==> config.mk <==
export PLATFORM = ihp-sg13g2
export DESIGN_NAME = mem_port_arbiter
export DESIGN_NICKNAME = d
export VERILOG_FILES = /design/src/rtl/mem_arb_pkg.sv /design/src/rtl/mem_arb_priority.sv /design/src/rtl/mem_port_arbiter.sv
export SDC_FILE = /design/constraint.sdc
export NUM_CORES = 1
export LEC_CHECK = 0
export BUFFER_PORTS_ARGS = -buffer_cell sg13g2_buf_2
export CORE_ASPECT_RATIO = 1.75
export CORE_MARGIN = 20
export CORE_UTILIZATION = 44
export DETAILED_ROUTE_END_ITERATION = 12
export PLACE_DENSITY = 0.85
export SYNTH_ARGS = -nofsm -noshare
export SYNTH_HDL_FRONTEND = slang
export SYNTH_SLANG_ARGS = --single-unit
==> constraint.sdc <==
create_clock -name clk -period 1.8 [get_ports clk]
set_clock_uncertainty 0.1 [all_clocks]
set_input_delay 0.09 -clock clk [delete_from_list [all_inputs] [get_ports clk]]
set_output_delay 0.09 -clock clk [all_outputs]
set_load 0.05 [all_outputs]
==> src/rtl/mem_arb_pkg.sv <==
// rtl/mem_arb_pkg.sv - shared state and owner encodings for the memory port arbiter
package mem_arb_pkg;

  typedef enum logic [1:0] {
    IDLE  = 2'd0,
    CMD   = 2'd1,
    RDATA = 2'd2,
    WDATA = 2'd3
  } arb_state_t;

  typedef enum logic [1:0] {
    NONE   = 2'd0,
    OWN_IR = 2'd1,
    OWN_DR = 2'd2,
    OWN_DW = 2'd3
  } arb_owner_t;

endpackage

==> src/rtl/mem_arb_priority.sv <==
// rtl/mem_arb_priority.sv - combinational winner select: dw > dr > ir, with instruction-fetch starvation override
module mem_arb_priority
  import mem_arb_pkg::*;
(
  input  logic       i_ir_req,
  input  logic       i_dr_req,
  input  logic       i_dw_req,
  input  logic       i_ir_starved,
  output logic [1:0] o_winner
);

  always_comb begin
    o_winner = NONE;
    if (i_ir_req && i_ir_starved) o_winner = OWN_IR;
    else if (i_dw_req)            o_winner = OWN_DW;
    else if (i_dr_req)            o_winner = OWN_DR;
    else if (i_ir_req)            o_winner = OWN_IR;
  end

endmodule

==> src/rtl/mem_port_arbiter.sv <==
// rtl/mem_port_arbiter.sv - shares one burst memory port between I-refill, D-refill and D-write-back
module mem_port_arbiter
  import mem_arb_pkg::*;
#(
  parameter int ADDR_WIDTH   = 26,
  parameter int DATA_WIDTH   = 32,
  parameter int BURST_LEN    = 4,
  parameter int MAX_D_STREAK = 4
) (
  input  logic                  clk,
  input  logic                  rst_n,
  input  logic                  ir_req,
  input  logic [ADDR_WIDTH-1:0] ir_addr,
  output logic                  ir_grant,
  output logic                  ir_rvalid,
  input  logic                  dr_req,
  input  logic [ADDR_WIDTH-1:0] dr_addr,
  output logic                  dr_grant,
  output logic                  dr_rvalid,
  input  logic                  dw_req,
  input  logic [ADDR_WIDTH-1:0] dw_addr,
  input  logic [DATA_WIDTH-1:0] dw_wdata,
  output logic                  dw_grant,
  output logic                  dw_wnext,
  output logic [DATA_WIDTH-1:0] rdata,
  output logic                  mem_req,
  output logic                  mem_we,
  output logic [ADDR_WIDTH-1:0] mem_addr,
  input  logic                  mem_gnt,
  output logic [DATA_WIDTH-1:0] mem_wdata,
  input  logic                  mem_wready,
  input  logic [DATA_WIDTH-1:0] mem_rdata,
  input  logic                  mem_rvalid,
  output logic                  busy,
  output logic                  protocol_err
);

  localparam int BW = $clog2(BURST_LEN);
  localparam int SW = $clog2(MAX_D_STREAK + 1);

  arb_state_t            r_state;
  arb_state_t            w_state_nxt;
  arb_owner_t            r_owner;
  arb_owner_t            w_winner;
  logic [1:0]            w_winner_raw;
  logic [BW-1:0]         r_beat_cnt;
  logic [SW-1:0]         r_streak_cnt;
  logic [ADDR_WIDTH-1:0] r_mem_addr;
  logic [ADDR_WIDTH-1:0] w_sel_addr;
  logic                  r_mem_we;
  logic                  r_protocol_err;
  logic                  w_starved;
  logic                  w_arb;
  logic                  w_rd_beat;
  logic                  w_wr_beat;
  logic                  w_last_beat;
  logic                  w_err;

  assign w_starved = ir_req && (r_streak_cnt == SW'(MAX_D_STREAK));

  mem_arb_priority u_prio (
    .i_ir_req    (ir_req),
    .i_dr_req    (dr_req),
    .i_dw_req    (dw_req),
    .i_ir_starved(w_starved),
    .o_winner    (w_winner_raw)
  );

  assign w_winner    = arb_owner_t'(w_winner_raw);
  assign w_arb       = (r_state == IDLE) && (w_winner != NONE);
  assign w_rd_beat   = (r_state == RDATA) && mem_rvalid;
  assign w_wr_beat   = (r_state == WDATA) && mem_wready;
  assign w_last_beat = (r_beat_cnt == BW'(BURST_LEN - 1));
  // Beats or grants in the wrong state are dropped and flagged; a stray wready during a read is flagged too
  assign w_err = (mem_rvalid && (r_state != RDATA)) ||
                 (mem_wready && (r_state != WDATA)) ||
                 (mem_gnt    && (r_state != CMD));

  always_comb begin
    case (w_winner)
      OWN_DW:  w_sel_addr = dw_addr;
      OWN_DR:  w_sel_addr = dr_addr;
      default: w_sel_addr = ir_addr;
    endcase
  end

  always_ff @(posedge clk or negedge rst_n) begin
    if (!rst_n) r_state <= IDLE;
    else        r_state <= w_state_nxt;
  end

  always_comb begin
    w_state_nxt = r_state;
    case (r_state)
      IDLE:    if (w_arb) w_state_nxt = CMD;
      CMD:     if (mem_gnt) w_state_nxt = r_mem_we ? WDATA : RDATA;
      RDATA:   if (w_rd_beat && w_last_beat) w_state_nxt = IDLE;
      WDATA:   if (w_wr_beat && w_last_beat) w_state_nxt = IDLE;
      default: w_state_nxt = IDLE;
    endcase
  end

  always_comb begin
    ir_grant  = w_arb && (w_winner == OWN_IR);
    dr_grant  = w_arb && (w_winner == OWN_DR);
    dw_grant  = w_arb && (w_winner == OWN_DW);
    ir_rvalid = w_rd_beat && (r_owner == OWN_IR);
    dr_rvalid = w_rd_beat && (r_owner == OWN_DR);
    dw_wnext  = w_wr_beat;
    mem_req   = (r_state == CMD);
    busy      = (r_state != IDLE);
  end

  always_ff @(posedge clk or negedge rst_n) begin
    if (!rst_n) begin
      r_owner        <= NONE;
      r_beat_cnt     <= '0;
      r_streak_cnt   <= '0;
      r_mem_addr     <= '0;
      r_mem_we       <= 1'b0;
      r_protocol_err <= 1'b0;
    end else begin
      if (w_err) r_protocol_err <= 1'b1;
      if (w_arb) begin
        r_owner    <= w_winner;
        r_mem_addr <= w_sel_addr;
        r_mem_we   <= (w_winner == OWN_DW);
        // Streak only counts D-side wins that made a waiting I-fetch wait longer
        if ((w_winner == OWN_IR) || !ir_req) r_streak_cnt <= '0;
        else if (r_streak_cnt != SW'(MAX_D_STREAK)) r_streak_cnt <= r_streak_cnt + SW'(1);
      end
      if ((r_state == CMD) && mem_gnt) r_beat_cnt <= '0;
      if (w_rd_beat || w_wr_beat) begin
        r_beat_cnt <= r_beat_cnt + BW'(1);
        if (w_last_beat) r_owner <= NONE;
      end
    end
  end

  assign mem_addr     = r_mem_addr;
  assign mem_we       = r_mem_we;
  assign protocol_err = r_protocol_err;
  assign rdata        = mem_rdata;
  assign mem_wdata    = dw_wdata;

endmodule
# After elaboration in Yosys (flattened, before gate mapping)
# Index checks and enable logic that the tools add are counted.
# classes
addsub,2
n_eq_ne,18
n_mux,18
n_reduce_logical,28
# op_table
cell,count
26-bit case mux with 2 select lines,1
2-bit 2-to-1 mux,12
1-bit logical AND,16
"2-bit equality test, second input constant",6
"2-bit by 1-bit != test with 1-bit output, second input constant",4
2-bit case mux with 4 select lines,1
2-bit nonzero test,4
"2-bit by 1-bit equality test with 1-bit output, second input constant",3
3-bit 2-to-1 mux,2
"2-bit != test, second input constant",3
1-bit logical OR,4
4-bit AND reduction,1
"3-bit by 1-bit adder with 3-bit output, second input constant",1
"3-bit equality test, second input constant",1
"3-bit != test, second input constant",1
"2-bit by 1-bit adder with 2-bit output, second input constant",1
2-bit zero test,1
1-bit 2-to-1 mux,2
2-bit AND reduction,1
1-bit zero test,1
# word_totals
reg_bits,37
inputBits,150
out_inout_bits,100
elab_cells,73

# Longest topological paths before layout
# Gate-level depths: netlist of the first run.
# logic_depth
word_depth,9
ltp_mapped,8
depth_no_buf,5

# Hierarchy
# A second synthesis of the first run with hierarchy kept.
# unflattened
hier_cells,317
area_unflattened_um2,4545.0
# modules_own_cells
mod,n_inst,cells_each,area_each_um2,seq_area_each_um2
mem_port_arbiter,1,313,4506.9,1812.6
mem_arb_priority,1,4,38.1,0.0

# Worst setup path after synthesis of the first run
# Ideal clock, no wire load.
# synth_timing
path_kind,reg-to-output
from,register r_state[0]
to,output port ir_grant
arrival_time_ns,0.990
t_required_ns,1.610
path_slack_ns,0.620
stages_incl_launch_ff,8
n_path_buf,4
path_cell_list,dfrbpq_1 -> buf_8 -> nor2_2 -> buf_8 -> o21ai_1 -> buf_4 -> buf_4 -> a21oi_1
# synth_between
elab_chain_cells,3
# synth_lines
element,line_no,source
from (decl),mem_port_arbiter.sv:41,arb_state_t r_state;
from (signal assigned),mem_port_arbiter.sv:89,else r_state <= w_state_nxt;
2-bit zero test,mem_port_arbiter.sv:70,assign w_arb = (r_state == IDLE) && (w_winner != NONE);
1-bit logical AND,mem_port_arbiter.sv:70,
1-bit logical AND,mem_port_arbiter.sv:104,ir_grant = w_arb && (w_winner == OWN_IR);
to (decl),mem_port_arbiter.sv:14,"output logic ir_grant,"
# Every way passes these cells.

# Worst setup path in the final report of the first run
# layout_timing
from,input port ir_req
to,"register r_mem_addr[8], in the netlist mem_addr[8]"
# layout_between
elab_chain_cells,6
word_cells_on_any_way,11
cone_classes,eq/ne (2); mux (5); reduce/logical (4)
# layout_lines
element,line_no,source
from (decl),mem_port_arbiter.sv:12,"input logic ir_req,"
1-bit 2-to-1 mux,mem_arb_priority.sv:17,else if (i_ir_req) o_winner = OWN_IR;
2-bit 2-to-1 mux,mem_arb_priority.sv:16,else if (i_dr_req) o_winner = OWN_DR;
2-bit 2-to-1 mux,mem_arb_priority.sv:15,else if (i_dw_req) o_winner = OWN_DW;
2-bit 2-to-1 mux *,mem_arb_priority.sv:14,if (i_ir_req && i_ir_starved) o_winner = OWN_IR;
2-bit equality test or 2-bit nonzero test (tied branches),"mem_port_arbiter.sv:80, mem_port_arbiter.sv:70",
26-bit case mux with 2 select lines or 1-bit logical AND (tied branches),"mem_port_arbiter.sv:80, mem_port_arbiter.sv:70",
to (signal assigned),mem_port_arbiter.sv:126,r_mem_addr <= w_sel_addr;
to (decl),mem_port_arbiter.sv:48,logic [ADDR_WIDTH-1:0] r_mem_addr;
# Every way passes the cells marked *; elsewhere a longest branch is shown, timed or not.
# A chain may end at the register's enable or synchronous reset.

==> flow_summary.toml, run 1 <==
[detailed_routing]
viasPerCell = 6.51
first_pass_iters = 4
wl_per_cell_um = 31.5
route.detailed.drc = 0
drt-total-wl_um = 14600
ant_nets = 0
drt_iter0_markers = 206
dr_total_vias = 3028

[cts]
cts.path.max_buffers = 2
cts_tree = "done"
htreeDepth = 3
path_clk_slew_ns = 0.04
cts-root-buf = "buf_4"
clk_latency_ns = 0.23
clock-sinks = 37
cts_made_buffers = 9

[setup_path]
worstSetupEndpointType = "register"
required_ns = 1.81
crit_arrival_ns = 1.74
cp_slowest_cell = "dlygate4sd3_1"
critical-path-top-delay-family = "buffers and inverters"
criticalPathCategory = "in -> reg"
crit_path_frequent_cell = "buf_1"
cp_max_fo = 8
critPathLaunchType = "primary input"
critPathMaxStageDelay_ns = 0.36
crit_buf_inv = 6
path_cells = "dlygate4sd3_1 > buf_2 > buf_1 > o21ai_1 > buf_1 > buf_1 > nand2_1 > nand4_1 > dlygate4sd3_1"

[floorplan]
chipWidth_um = 116
ios = 250
die_h_um = 174
std_cell_rows = 34
core_mm2 = 0.00975
dieArea_mm2 = 0.0202
initial_core_util = 0.462
tap-cell-count = 0

[pwr]
netSwitchingPower_mw = 1.54
powerDensity_mw_per_mm2 = 691
internal_power_mw = 2.68
seqPwrFrac = 0.422
p_sw_frac = 0.365
power_frac_comb = 0.486
ir_worst_vdd_mv = 6.31
p_clk_frac = 0.092
p_leak_nw = 273

[worst_hold_path]
hold_class = "in -> reg"

[placement]
place_inst = 399
portBuffers = 121
post-place-ws_ns = 0.428
hpwl_um = 11100
gp_congestion = 0.584

[synth]
synth_compound_area_frac = 0.0475
ys_types = 27
avgSynthCellArea_um2 = 13.8
syn_inst = 327
yosysSeqAreaShare = 0.403
yosys.area_share.xor_xnor = 0.00322
synth.cell_area_mm2 = 0.00450
synth_comb_area_leader = "simple AND/OR/NAND/NOR gates"
synth_mux_area_frac = 0.00806
syn_nets = 477
synth_ff_type = "dfrbpq_1"
yosys.area_share.simple = 0.345
yosys_warnings = 1
ys_ff_latch = 37

[grt]
first_global_vias = 2863
grt_pass1_wl_um = 21500
grt_overflow = 0
antenna_found_initial = 0
track_usage = 0.0998
grt_start_max_net_pins = 9

[timing]
setup_viol = 0
worstMarginPinSlew_ns = 0.389
finalCriticalPeriod_ns = 1.73
fin_ws_ns = 0.0718
drv_slew = 0
finalCritPeriodShare = 0.960
max-slew-margin-rel = 0.845
drv_fanout = 0
fmax_ghz = 0.579
final_hold_viol_count = 0

[final_layout]
drive_above_1_share = 0.301
layout.nets = 614
antenna_cells = 0
final_cells = 465
area_growth_pct = 35.5

[job]
drv_cap = 0

[status]
status = "finished, final reports clean"
[flip-flops by register name, indices dropped and copies added, names as in the netlist]
name	flops
mem_addr	26
mem_we	1
protocol_err	1
r_beat_cnt	2
r_owner	2
r_state	2
r_streak_cnt	3
[cell usage in the layout, fill, tap and decap left out, types with 3 or more instances in the layout]
cell,instances
dlygate4sd3_1,50
buf_2,127
nand4_1,53
o21ai_1,10
nand2_1,33
or2_1,3
nand3_1,56
nor2_1,4
nor2b_1,3
inv_1,10
dfrbpq_1,37
buf_1,39
nor3_1,6
a21oi_1,5
nand2b_1,3
buf_4,9
[Yosys cell counts, types with 3 or more instances]
cell type / count / area [um2]
buf_4: 4 / 58.1
buf_2: 3 / 27.2
a21oi_1: 5 / 45.4
nand4_1: 53 / 577
nor3_1: 6 / 54.4
nand3_1: 56 / 508
buf_1: 76 / 552
nand2_1: 33 / 240
nand2b_1: 3 / 27.2
inv_1: 7 / 38.1
dfrbpq_1: 37 / 1810
nor2b_1: 3 / 27.2
or2_1: 3 / 27.2
o21ai_1: 10 / 90.7
nor2_1: 4 / 29.0
buf_8: 8 / 189
[logic make-up (layout without fill, tap and decap cells)]
family                 after synthesis  in the layout
AO/OA/AOI/OAI                       21             21
XOR/XNOR                             1              1
buffers and inverters               99            237
flip-flops                          37             37
multiplexers                         2              2
AND/OR/NAND/NOR                    167            167
[layer usage]
metal | vias to the layer above | track usage | wire (um)
Metal1 | 1402 | - | -
Metal2 | 1367 | 0.278 | 7820
Metal3 | 259 | 0.116 | 5040
Metal4 | 0 | 0.0310 | 1770
Metal5 | - | 0 | 0
[power by group through the flow]
stage          logic [mW]  registers [mW]  clock network, mW
5_1_grt              2.18            1.81              0.424
3_5_place_dp         1.62            1.79                  0
2_1_floorplan       0.918            2.21                  0
4_1_cts              1.99            1.78              0.384
6_report             2.05            1.78              0.387
3_3_place_gp         1.58            1.78                  0
[final timing paths]
kind	startpoint	endpoint	slack, ns	depth (start not counted)
max	ir_req	mem_addr[8]	0.07	9
min	dw_addr[7]	mem_addr[7]	0.01	3
max reg2reg	r_state[1]	mem_addr[19]	0.11	8
min reg2reg	r_beat_cnt[1]	r_beat_cnt[1]	0.19	2
max in group asynchronous	rst_n	r_streak_cnt[0]	1.14	3
min in group asynchronous	rst_n	mem_addr[5]	0.03	1
[layout make-up]
type | instances | area [um2]
multi-input combinational | 191 | 1820
sequential | 37 | 1810
timing repair buffer | 217 | 2280
clock inverter | 3 | 16.3
clock buffer | 9 | 131
fill | 512 | 3650
inverter | 8 | 45.4
[tightest hold or removal path: cells and delay by family]
| kind | cells | cell delay [ns] |
|---|---|---|
| buffers and inverters | 1 | 0.05 |
| AND/OR/NAND/NOR | 2 | 0.13 |
[timing repair]
action,in CTS,in global routing
setup buffers,0,4
hold buffers,50,0
gates resized for setup,0,2
setup endpoints to repair,0,16
hold endpoints to repair,27,0
[per-stage QoR]
step                hold WS, ns  power (mW)  setup TNS, ns  area, um2   util
floorplan                0.0870        3.13              0       4500      -
global placement         0.0802        3.36              0       5100  0.523
detailed placement       0.0802        3.40              0       5100  0.523
CTS                    0.000250        4.15              0       6070  0.622
global route            0.00151        4.42        -0.0701       6100  0.626
finish                   0.0142        4.21              0       6100  0.626
No activity file was read; power rests on OpenSTA's default activity.
==> run 2, diff against run 1 <==
Settings changed: CORE_ASPECT_RATIO 1.75 to default.
==> run 2 against run 1 <==
  * Clock power rose by 2%
  * Final area fell by 1.3%
  * Non-clock buffer count fell by 7
  * Sequential power barely moved
  * Routed wire length fell by 4.5%
  * Count of clock-buffer cells in the layout did not move
  * Die area fell by 1.6%
  * Global-route usage fell by 0.53 points
  * Flip-flop and latch count did not move
==> flow_summary.toml, run 2 (synthesis gave the netlist of run 1 again) <==
[floorplan]
chipWidth_um = 141
tap-cell-count = 0
ios = 250
core_mm2 = 0.00991
initial_core_util = 0.454
std_cell_rows = 26
dieArea_mm2 = 0.0199
die_h_um = 141

[setup_path]
worstSetupEndpointType = "register"
crit_cells = 7
critPathMaxStageDelay_ns = 0.41
cp_slowest_cell = "dlygate4sd3_1"
path_cells = "nor2b_1 > a21oi_2 > buf_8 > buf_1 > nand3_1 > nand4_1 > dlygate4sd3_1"
r2r_setup_slack_ns = 0.15
r2r_end = "mem_addr[15]"
criticalPathCategory = "reg -> reg"
crit_arrival_ns = 1.66
critPathLaunchType = "register"
required_ns = 1.81
crit_buf_inv = 3
rr_worst_depth = 7
cp_max_fo = 8
critical-path-top-delay-family = "buffers and inverters"
r2r-start = "r_streak_cnt[2]"

[worst_hold_path]
min_delay_worst_endpoint = "mem_addr[22]"
holdCritStartpoint = "ir_addr[22]"
whs_path_depth = 3
hold_class = "in -> reg"

[placement]
hpwl_um = 10500
portBuffers = 121
place_area_mm2 = 0.00510
place_inst = 398
post-place-ws_ns = 0.338
gp_congestion = 0.561

[cts]
cts-root-buf = "buf_4"
cts_tree = "done"
htreeDepth = 3
cts.path.max_buffers = 2
cts_made_buffers = 9
path_clk_slew_ns = 0.04
clk_latency_ns = 0.23
clock-sinks = 37

[timing]
drv_slew = 0
fin_tns_setup_ns = 0
rsz0062_at_grt = "false"
setup_viol = 0
drv_fanout = 0
finalCriticalPeriod_ns = 1.65
worstMarginPinSlew_ns = 0.276
fmax_ghz = 0.606
fin_ws_ns = 0.151
final_hold_viol_count = 0
finalCritPeriodShare = 0.916
max-slew-margin-rel = 0.890

[detailed_routing]
route.detailed.drc = 0
ant_nets = 0
first_pass_iters = 4
wl_per_cell_um = 30.5
viasPerCell = 6.38
dr_total_vias = 2924
drt_iter0_markers = 358
drt-total-wl_um = 14000

[status]
status = "finished, final reports clean"

[final_layout]
area_growth_pct = 33.7
nFillCells = 539
final_area_mm2 = 0.00602
layout_common_cells = "buf_2, nand3_1, nand4_1, dlygate4sd3_1, dfrbpq_1"
layout.nets = 607
final_cells = 458
multiInputGateArea_mm2 = 0.00182
antenna_cells = 0
final_common_cell = "buf_2"
seq_area_mm2 = 0.00181
drive_above_1_share = 0.306
largest_reg_flops = 26

[grt]
grt_util_metal4 = 0.0143
antenna_found_initial = 0
busiest_layer = "Metal2"
grt_start_max_net_pins = 9
grt_use_metal3 = 0.130
grt_pass1_wl_um = 20700
first_global_vias = 2893
use_metal2 = 0.251
track_usage = 0.0945
grt_overflow = 0

[job]
drv_cap = 0

[pwr]
p_leak_nw = 285
powerDensity_mw_per_mm2 = 673
ir_worst_vdd_mv = 7.62
==> run 2: worst max path at each step <==
| stage | endpoint | startpoint | slack (ns) |
|---|---|---|---|
| finish | mem_addr[15] | r_streak_cnt[2] | 0.15 |
| global route | mem_addr[15] | r_streak_cnt[2] | 0.02 |
| global placement | mem_addr[9] | r_streak_cnt[1] | 0.45 |
| CTS | mem_addr[5] | r_streak_cnt[1] | 0.1 |
| detailed placement | mem_addr[13] | r_streak_cnt[1] | 0.34 |
| floorplan | ir_grant | r_state[0] | 0.62 |
==> run 2: cell type report <==
| cell class | count | share of cell area |
|---|---|---|
| repair buffers | 210 | 0.365 |
| multi-input cells | 191 | 0.302 |
| inverters | 8 | 0.00753 |
| clock inverters | 3 | 0.00271 |
| flip-flops and latches | 37 | 0.301 |
| clock buffers | 9 | 0.0217 |
==> run 2: repair_timing <==
item	CTS	global route
setup buffers	0	1
gates resized for setup	0	1
hold buffers	47	0
endpoints found under the hold margin	26	0
setup endpoints to repair	0	7
==> run 2: through the flow <==
| step | util | hold WS (ns) | power [mW] |
|---|---|---|---|
| 2_1_floorplan | - | 0.0870 | 3.13 |
| 3_3_place_gp | 0.514 | 0.0802 | 3.35 |
| 3_5_place_dp | 0.514 | 0.0802 | 3.41 |
| 4_1_cts | 0.607 | 0.000564 | 4.02 |
| 5_1_grt | 0.608 | 0.00467 | 4.23 |
| 6_report | 0.608 | 0.00493 | 4.05 |
==> run 2: per-layer routing <==
| metal | vias up | wire (um) |
|---|---|---|
| Metal5 | - | 0 |
| Metal4 | 0 | 1070 |
| Metal3 | 188 | 5670 |
| Metal2 | 1354 | 7240 |
| Metal1 | 1382 | - |
==> run 2: tightest hold or removal path, stage by stage <==
cell and delay (ns):
buf_2 0.06, nand4_1 0.04, nand4_1 0.08
==> run 2: where the power goes <==
| group | internal [mW] | switching, mW | total (mW) |
|---|---|---|---|
| Clock | 0.188 | 0.205 | 0.394 |
| Sequential | 1.63 | 0.154 | 1.78 |
| Combinational | 0.721 | 1.16 | 1.88 |
| Total | 2.54 | 1.51 | 4.05 |
==> run 3, diff against run 2 <==
Settings changed: PLACE_DENSITY 0.85 to 0.95.
==> run 3 against run 2 <==
  * Non-clock buffer count grew 6
  * Final cell count grew 1.3%
  * Die area is the same
  * Critical path depth is the same
  * Combinational power grew 9.6%
  * Sequential power is essentially flat
  * Routed wire length grew 3.3%
  * Critical path type unchanged
  * Critical endpoint is now mem_addr[20]
  * Highest routed layer is now Metal5
==> flow_summary.toml, run 3 (synthesis gave the netlist of run 1 again) <==
[final_layout]
antenna_cells = 0
seq_area_mm2 = 0.00181
utilization = 0.617
nFillCells = 509
area_growth_pct = 35.8
final_common_cell = "buf_2"
multiInputGateArea_mm2 = 0.00182
layout.nets = 613
drive_above_1_share = 0.297
largest_reg_flops = 26
final_cells = 464
layout_common_cells = "buf_2, nand3_1, nand4_1, dlygate4sd3_1, buf_1"

[grt]
first_global_vias = 2965
grt_overflow = 0
track_usage = 0.0970
grt_pass1_wl_um = 21100
antenna_found_initial = 0
grt_start_max_net_pins = 9

[setup_path]
required_ns = 1.81
critPathLaunchType = "register"
worstSetupEndpointType = "register"
crit_arrival_ns = 1.71
criticalPathCategory = "reg -> reg"
cp_max_fo = 8

[cts]
cts-root-buf = "buf_4"
cts_tree = "done"
cts_made_buffers = 9
cts.path.max_buffers = 2
clock-sinks = 37
htreeDepth = 3
clk_latency_ns = 0.22
path_clk_slew_ns = 0.04

[detailed_routing]
ant_nets = 0
drt-metal2-wl_um = 7280
dr_total_vias = 2967
drt-total-wl_um = 14400
route.detailed.drc = 0
routed-wl-metal3_um = 5980
drt_iter0_markers = 276
first_pass_iters = 4
wl_per_cell_um = 31.1
viasPerCell = 6.39
wl_metal4_um = 1160

[status]
status = "finished, final reports clean"

[placement]
hpwl_um = 10900
portBuffers = 121
gp_congestion = 0.571
place_inst = 398

[floorplan]
ios = 250
dieArea_mm2 = 0.0199
core_mm2 = 0.00991
chipWidth_um = 141
tap-cell-count = 0
std_cell_rows = 26
initial_core_util = 0.454
die_h_um = 141

[timing]
worstMarginPinSlew_ns = 0.265
fmax_ghz = 0.587
rsz0062_at_grt = "false"
max-slew-margin-rel = 0.894
finalCritPeriodShare = 0.946
drv_slew = 0
final_hold_viol_count = 0
finalCriticalPeriod_ns = 1.70
setup_viol = 0
fin_tns_setup_ns = 0
drv_fanout = 0
hold_slack_ns = 0.0242

[pwr]
ir_worst_vdd_mv = 7.86
p_leak_nw = 286
powerDensity_mw_per_mm2 = 690

[job]
drv_cap = 0

[worst_hold_path]
hold_class = "in -> reg"
-- run 3: cell types whose count changed in the layout (fill, tap and decap cells not counted) --
cell	previous run	this run
buf_1	35	39
buf_8	1	2
dlygate4sd3_1	47	51
buf_2	127	124
-- run 3: power by group --
group          internal [mW]  switching [mW]  total [mW]
registers               1.63           0.148        1.78
clock network          0.188           0.191       0.379
logic                  0.889            1.17        2.06
total                   2.71            1.51        4.22
-- run 3: through the flow --
stage                     total power, mW  setup slack (ns)  instance area (um2)
after floorplan                      3.13             0.620                 4500
after global placement               3.36             0.457                 5110
after detailed placement             3.41             0.406                 5110
after CTS                            4.18            0.0354                 6090
after global routing                 4.40            0.0135                 6110
final                                4.22            0.0963                 6110
-- run 3: critical path, stage by stage (launching register included) --
cell           delay, ns
dfrbpq_1            0.23
nor2_2              0.09
buf_1               0.18
buf_1               0.21
buf_2               0.18
nand4_1             0.14
nand4_1             0.07
dlygate4sd3_1       0.38
-- run 3: timing repair --
action,4_1_cts,5_1_grt
setup buffers,0,3
hold buffers,51,0
gates resized for setup,0,1
endpoints found under the hold margin,29,0
setup endpoints to repair,0,17
-- run 3: cell type report --
cell class / count / area share
Sequential cell: 37 / 0.297
Inverter: 8 / 0.00742
Multi-Input combinational cell: 191 / 0.298
Clock inverter: 3 / 0.00267
Clock buffer: 9 / 0.0214
Timing Repair Buffer: 216 / 0.374
-- run 3: final timing paths --
path,from,end,slack [ns],depth (start not counted)
worst min register to register,r_beat_cnt[1],r_beat_cnt[1],0.20,2
worst max-delay path,r_state[1],mem_addr[20],0.1,7
worst max register to register,r_state[1],mem_addr[20],0.1,7
worst min-delay path,ir_addr[9],mem_addr[9],0.02,3
max in group asynchronous,rst_n,mem_we,0.78,4
min in group asynchronous,rst_n,mem_addr[20],0.35,2
-- run 3: routing by layer --
layer   GRT usage  vias to the layer above  part of all wire
Metal4     0.0157                        2             0.080
Metal5          0                        -           0.00035
Metal3      0.136                      197              0.41
Metal1          -                     1403                 -
Metal2      0.253                     1365              0.50
